===== src/rtl/button_debouncer.sv =====
// Debounces one raw active-low push-button into a clean level plus one-cycle
// press, release and long-press pulses for the LED sequencing FSM.
module button_debouncer #(
  parameter int unsigned DEBOUNCE_CYCLES   = 1_000_000,
  parameter int unsigned LONG_PRESS_CYCLES = 50_000_000
) (
  input  logic clk,
  input  logic rst_n,
  input  logic btn_raw_n,
  output logic btn_db,
  output logic press_pulse,
  output logic release_pulse,
  output logic long_press
);

  localparam int unsigned CNT_W = $clog2(LONG_PRESS_CYCLES + 1);
  localparam logic [CNT_W-1:0] DB_LAST   = CNT_W'(DEBOUNCE_CYCLES - 1);
  localparam logic [CNT_W-1:0] HOLD_LAST = CNT_W'(LONG_PRESS_CYCLES - 1);
  localparam logic [CNT_W-1:0] CNT_ONE   = CNT_W'(1);

  typedef enum logic [1:0] {
    RELEASED     = 2'd0,
    PRESS_WAIT   = 2'd1,
    PRESSED      = 2'd2,
    RELEASE_WAIT = 2'd3
  } state_t;

  state_t           state;
  logic             meta_q;
  logic             btn_sync;
  logic [CNT_W-1:0] cnt;
  logic [CNT_W-1:0] hold;
  logic             long_done;
  logic [CNT_W-1:0] hold_inc_c;
  logic             long_hit_c;

  // Two-flop synchroniser; reset to the released level so a held button is seen as a fresh press.
  always_ff @(posedge clk or negedge rst_n) begin
    if (!rst_n) begin
      meta_q   <= 1'b1;
      btn_sync <= 1'b1;
    end else begin
      meta_q   <= btn_raw_n;
      btn_sync <= meta_q;
    end
  end

  // Saturating hold counter and the one-shot long-press condition it feeds.
  always_comb begin
    hold_inc_c = hold;
    if (hold != HOLD_LAST) begin
      hold_inc_c = hold + CNT_ONE;
    end
    long_hit_c = (hold_inc_c == HOLD_LAST) && !long_done;
  end

  // Debounce FSM; every output is a flop and pulses default low each cycle.
  always_ff @(posedge clk or negedge rst_n) begin
    if (!rst_n) begin
      state         <= RELEASED;
      cnt           <= '0;
      hold          <= '0;
      long_done     <= 1'b0;
      btn_db        <= 1'b1;
      press_pulse   <= 1'b0;
      release_pulse <= 1'b0;
      long_press    <= 1'b0;
    end else begin
      press_pulse   <= 1'b0;
      release_pulse <= 1'b0;
      long_press    <= 1'b0;

      case (state)
        RELEASED: begin
          if (!btn_sync) begin
            state <= PRESS_WAIT;
            cnt   <= CNT_ONE;
          end else begin
            cnt   <= '0;
          end
        end

        PRESS_WAIT: begin
          if (btn_sync) begin
            state <= RELEASED;
            cnt   <= '0;
          end else if (cnt == DB_LAST) begin
            state       <= PRESSED;
            cnt         <= '0;
            btn_db      <= 1'b0;
            press_pulse <= 1'b1;
            hold        <= '0;
            long_done   <= 1'b0;
          end else begin
            cnt <= cnt + CNT_ONE;
          end
        end

        PRESSED: begin
          if (btn_sync) begin
            state <= RELEASE_WAIT;
            cnt   <= CNT_ONE;
          end else begin
            hold <= hold_inc_c;
            if (long_hit_c) begin
              long_press <= 1'b1;
              long_done  <= 1'b1;
            end
          end
        end

        RELEASE_WAIT: begin
          if (btn_sync && (cnt == DB_LAST)) begin
            // Release accepted: the hold stops here so long_press cannot follow.
            state         <= RELEASED;
            cnt           <= '0;
            btn_db        <= 1'b1;
            release_pulse <= 1'b1;
          end else begin
            if (btn_sync) begin
              cnt <= cnt + CNT_ONE;
            end else begin
              state <= PRESSED;
              cnt   <= '0;
            end
            hold <= hold_inc_c;
            if (long_hit_c) begin
              long_press <= 1'b1;
              long_done  <= 1'b1;
            end
          end
        end

        default: begin
          state <= RELEASED;
          cnt   <= '0;
        end
      endcase
    end
  end

endmodule


===== config.mk =====
export PLATFORM = ihp-sg13g2
export DESIGN_NAME = button_debouncer
export DESIGN_NICKNAME = d
export VERILOG_FILES = /design/src/rtl/button_debouncer.sv
export SDC_FILE = /design/constraint.sdc
export NUM_CORES = 1
export LEC_CHECK = 0
export ABC_AREA = 1
export BUFFER_PORTS_ARGS = -buffer_cell sg13g2_buf_4
export CAP_MARGIN = 20
export CORE_MARGIN = 20
export CORE_UTILIZATION = 66
export DETAILED_ROUTE_END_ITERATION = 10
export HOLD_SLACK_MARGIN = 0.06
export PLACE_DENSITY = 0.95
export RECOVER_POWER = 50
export SLEW_MARGIN = 40
export SYNTH_ARGS = -nofsm -noshare
export SYNTH_HDL_FRONTEND = slang
export SYNTH_SLANG_ARGS = --single-unit

===== constraint.sdc =====
create_clock -name clk -period 4.3 [get_ports clk]
set_clock_uncertainty 0.1 [all_clocks]
set_input_delay 0.645 -clock clk [delete_from_list [all_inputs] [get_ports clk]]
set_output_delay 0.645 -clock clk [all_outputs]
set_load 0.02 [all_outputs]

# Word level (Yosys, flattened, before mapping)
# Index checks and enable logic that the tools add are counted.
[totals] elab_cells=73 inputBits=3 output_inout_bits=4 register_bits=61
[classes] n_eq_ne=15 muxes=37 n_reduce_logical=9 n_addsub=2
[ops] op="26-bit 2-to-1 mux" count=10
[ops] op="26-bit case mux with 4 select lines" count=1
[ops] op="26-bit case mux with 3 select lines" count=1
[ops] op="26-bit by 1-bit adder with 26-bit output (second input constant)" count=2
[ops] op="26-bit by 20-bit == test with 1-bit output (second input constant)" count=1
[ops] op="26-bit == test (second input constant)" count=1
[ops] op="26-bit inequality test (second input constant)" count=1
[ops] op="1-bit 2-to-1 mux" count=15
[ops] op="2-bit inequality test (second input constant)" count=7
[ops] op="2-bit 2-to-1 mux" count=6
[ops] op="2-bit case mux with 4 select lines" count=1
[ops] op="4-bit AND reduction" count=2
[ops] op="3-bit inequality test (second input constant)" count=2
[ops] op="5-bit AND reduction" count=1
[ops] op="2-bit == test (second input constant)" count=2
[ops] op="1-bit case mux with 2 select lines" count=2
[ops] op="1-bit case mux with 3 select lines" count=1
[ops] op="3-bit nonzero test" count=1
[ops] op="2-bit by 1-bit == test with 1-bit output (second input constant)" count=1
[ops] op="1-bit logical AND" count=2
[ops] op="2-bit zero test" count=1
[ops] op="2-bit nonzero test" count=1
[ops] op="1-bit zero test" count=1

# Logic depth before layout (Yosys ltp)
[logic_depth] ltp_word=7 mapped_depth=18 ltp_nobuf=18

# Worst setup path after synthesis
# OpenSTA, ideal clock, no wires.
[synth_path] path_kind="reg2reg" startpoint="register hold[0]" endpoint="register long_done" arrival_time_ps=1657 path_buffers=0 stages_incl_launch_ff=19 period_less_slack_ps=1875 required_ps=4082 path_slack_ps=2425 setup_ps=118 cell_sequence="dfrbpq_1 nand3_1 nor2_2 nand4_1 nor2_2 nand2_2 nor2_2 nand2_2 nor2_2 nand2_2 nor2b_2 nand2_2 inv_4 nand3_1 nand2b_2 nand2_2 nor3_2 nor2_1 nor2_2"
[synth_between] elab_chain_cells=7 word_cells_on_any_way=9 classes_between="1 x add/sub; 2 x eq/ne; 5 x mux; 1 x reduce/logical"
[synth_rtl] item="start, declared" line="32" text="logic [CNT_W-1:0] hold;"
[synth_rtl] item="start signal, assigned" line="104" text="hold <= hold_inc_c;"
[synth_rtl] item="start signal, assigned" line="126" text="hold <= hold_inc_c;"
[synth_rtl] item="26-bit by 1-bit adder with 26-bit output / 26-bit inequality test (equally long branches)" line="52, 51"
[synth_rtl] item="26-bit 2-to-1 mux (*)" line="51" text="if (hold != HOLD_LAST) begin"
[synth_rtl] item="26-bit == test (*)" line="54" text="long_hit_c = (hold_inc_c == HOLD_LAST) && !long_done;"
[synth_rtl] item="1-bit logical AND (*)" line="54"
[synth_rtl] item="1-bit 2-to-1 mux (*)"
[synth_rtl] item="1-bit 2-to-1 mux (on tied branches)"
[synth_rtl] item="1-bit case mux with 3 select lines (*)"
[synth_rtl] item="end signal, assigned" line="63" text="long_done <= 1'b0;"
[synth_rtl] item="end signal, assigned" line="93" text="long_done <= 1'b0;"
[synth_rtl] item="end signal, assigned" line="107" text="long_done <= 1'b1;"
[synth_rtl] item="end, declared" line="33" text="logic long_done;"
# Every way passes the cells marked *; elsewhere a longest branch is shown, timed or not. The select of a mux whose other input is x is not followed.
# A chain may end at the register's enable or synchronous reset.

# Final worst setup path
[layout_path] startpoint="register cnt[0]" endpoint="register hold[2]"
[layout_between] elab_chain_cells=4 word_cells_on_any_way=5 classes_between="3 x eq/ne; 2 x reduce/logical"
[layout_rtl] item="start, declared" line="31" text="logic [CNT_W-1:0] cnt;"
[layout_rtl] item="start signal, assigned" line="95" text="cnt <= cnt + CNT_ONE;"
[layout_rtl] item="start signal, assigned" line="121" text="cnt <= cnt + CNT_ONE;"
[layout_rtl] item="26-bit by 20-bit == test with 1-bit output (*)" line="87, 113"
[layout_rtl] item="1-bit logical AND" line="113" text="if (btn_sync && (cnt == DB_LAST)) begin"
[layout_rtl] item="2-bit inequality test (no source line)"
[layout_rtl] item="5-bit AND reduction (no source line) (*)"
# Every way passes the cells marked *; elsewhere a longest branch is shown, timed or not.

==> results.cfg <==
[status]
outcome = finished with violations
violations = fanout limit

[power]
power.density_mw_per_mm2 = 189.4
peakVddDrop_uv = 2536
leakagePower_uw = 0.1748
p_comb_share_pct = 1.3
p_clk_share_pct = 36.0
p_sw_share_pct = 14.16
switchingPower_uw = 173.9
power_frac_seq_pct = 62.7
internal_power_uw = 1054

[cells_and_area]
syn_to_final_growth_pct = 9.033
fin_area_mm2 = 0.006483
drive_above_1_share_pct = 9.051
nets = 455
antenna_cells = 0

[die]
die_w_um = 134.9
fp.dieH_um = 134.9
design.core.area_mm2 = 0.008578
tapCellCount = 0
ios = 7
dieArea_mm2 = 0.01820
rows = 24
initial_utilization_pct = 69.31

[detailed_routing]
wl_metal2_um = 5102
drc = 0
vias_per_cell = 6.327
routed_wl_um = 9961
wl_per_cell_um = 21.99
drt-initial-drc-count = 184
antenna_left = 0
route.metal4.wl_um = 622
wl_metal3_um = 4236
num_vias = 2866
drt_first_pass_iters = 4

[sta]
finalSetupViolCount = 0
finalWorstPathRequiredPeriod_ns = 2.565
hold_viol = 0
max_freq_mhz = 389.8
tightestPinTransition_ns = 0.2755
tns_ns = 0
relSlewSlack_pct = 89.01
rsz0062_at_grt = no
drv_fanout = 1
maxSlewViolCount = 0
min_period_over_period_pct = 59.65

[setup_path]
crit_path_start_kind = flop
critical_path_class = reg -> reg
critPathCaptureType = flop
crit_chain = nand2_2 > nor3_2 > inv_1 > nor2_1 > inv_1 > nor2_2 > nand4_1 > nor2_2 > nand2_1 > nand3_1 > nor2b_2 > inv_2 > nor2_2 > inv_1 > buf_1 > o21ai_1
crit_path_max_incr_delay_ns = 0.24
crit_fanout = 8
worstPathArrival_ns = 2.66
crit_required_ns = 4.39
crit_slowest_cell = nand4_1

[cts]
cts_made_buffers = 17
clock_latency_ns = 0.33
root_buffer = buf_4
cts_num_sinks = 61
cts.path.max_buffers = 2
path_clk_slew_ns = 0.03
cts_resized = 0
cts_hold_buf = 0
post-cts-setup-buffers = 0
cts_tree = built
htree_levels = 4

[synthesis]
synthesis.nets = 419
ys_seq_area_share_pct = 50.26
yosys_warnings = 1
synthCells = 416
ys_types = 26
synth_area_per_cell_um2 = 14.29
netlist_area_mm2 = 0.005946
ys_ff_latch = 61

[placement]
gp_congestion = 0.4723
detailed_place.area_mm2 = 0.006104
dp_hpwl_um = 7177
portBuffers = 6

[grt]
antenna_found_initial = 0
grt_pass1_vias = 2846
grt_usage_pct = 8.190
grt_max_degree = 17
overflow = 0
grt_pass1_wl_um = 16770

[flow_run]
maxCapViolations = 0

[hold_path]
hp-class = reg -> reg
## worst paths after layout
kind	cells after the start	startpoint	slack (ns)	end
worst max register to register	16	cnt[0]	1.73	hold[2]
worst min register to register	0	meta_q	0.09	btn_sync
min in group asynchronous	1	rst_n	0.52	hold[19]
worst min-delay path	0	meta_q	0.09	btn_sync
max in group asynchronous	4	rst_n	2.85	meta_q
worst max-delay path	16	cnt[0]	1.73	hold[2]
## power by group through the flow
stage	clock network, uW	logic, uW	registers, uW
detailed placement	0	16.4	777
finish	442	16.2	770
floorplan	0	4.68	778
global placement	0	15.6	777
global route	470	18.1	770
CTS	447	16.6	770
## flip-flops by register name (all words and copies together), names as in the netlist
signal and cells:
long_done 1, btn_sync 1, press_pulse 1, hold 26, cnt 26, release_pulse 1, state 2, btn_db 1
meta_q 1, long_press 1
## stage by stage
| step | hold WS (ns) | setup WS, ns | util [%] | total power, uW | instances |
|---|---|---|---|---|---|
| CTS | 0.09325 | 1.787 | 75.91 | 1233 | 453 |
| floorplan | 0.08358 | 2.425 | - | 782.2 | 416 |
| finish | 0.09163 | 1.735 | 75.57 | 1228 | 453 |
| global placement | 0.08437 | 2.120 | 71.15 | 792.9 | 433 |
| global route | 0.09299 | 1.530 | 75.57 | 1257 | 453 |
| detailed placement | 0.08449 | 1.864 | 71.15 | 793.9 | 433 |
## critical path: cells and delay by family (launching register included)
family	cells	cell delay, ns
flip-flops	1	0.22
AO/OA/AOI/OAI	1	0.13
AND/OR/NAND/NOR	10	1.32
buffers and inverters	5	0.64
## routing by layer
layer / global-route usage [%] / part of all wire [%] / up-vias
Metal1: - / - / 1478
Metal2: 21.58 / 51 / 1274
Metal3: 12.00 / 43 / 114
Metal4: 0.4480 / 6.2 / 0
Metal5: 0 / 0 / -
## layout make-up
type                            instances  area [um2]
Sequential cell                        61        2988
Clock buffer                           17       391.9
Fill cell                             350        2096
Inverter                               71       393.7
Multi-Input combinational cell        277        2504
Timing Repair Buffer                   24       188.7
Clock inverter                          3       16.33
## logic make-up after synthesis
family / after synthesis / synth area share [%]
AND/OR/NAND/NOR: 199 / 28.99
buffers and inverters: 78 / 7.629
flip-flops: 61 / 50.26
XOR/XNOR: 12 / 2.930
AO/OA/AOI/OAI: 66 / 10.19
## synth_stat cells
| cell type | count | share of area (%) |
|---|---|---|
| nand2_1 | 70 | 8.5 |
| inv_1 | 69 | 6.3 |
| dfrbpq_1 | 61 | 50 |
| o21ai_1 | 53 | 8.1 |
| nand3_1 | 37 | 5.6 |
| nor2_1 | 33 | 4.0 |
| nand4_1 | 13 | 2.4 |
| xnor2_1 | 12 | 2.9 |
| nor3_1 | 11 | 1.7 |
| a21oi_1 | 10 | 1.5 |
| nor2_2 | 9 | 1.6 |
| nand2_2 | 6 | 1.1 |
| buf_1 | 5 | 0.61 |
| nand2b_1 | 5 | 0.76 |
| nand3b_1 | 4 | 0.85 |
| nor3_2 | 3 | 0.82 |
| nor4_1 | 3 | 0.55 |
| a22oi_1 | 2 | 0.36 |
| nor2b_1 | 2 | 0.31 |
| nor2b_2 | 2 | 0.43 |
| a21o_1 | 1 | 0.21 |
| buf_2 | 1 | 0.15 |
| buf_4 | 1 | 0.24 |
| inv_2 | 1 | 0.12 |
| inv_4 | 1 | 0.18 |
| nand2b_2 | 1 | 0.24 |
## layout by cell type (no fill, tap or decap), drive strengths merged
cell	n
nand2	76
inv	74
dfrbpq	61
o21ai	53
nor2	42
buf	40
nand3	37
nor3	14
nand4	13
xnor2	12
a21oi	10
nand2b	6
nand3b	4
nor2b	4
nor4	3
a22oi	2
a21o	1
dlygate4sd2	1
Power figures use the tool's default switching activity.
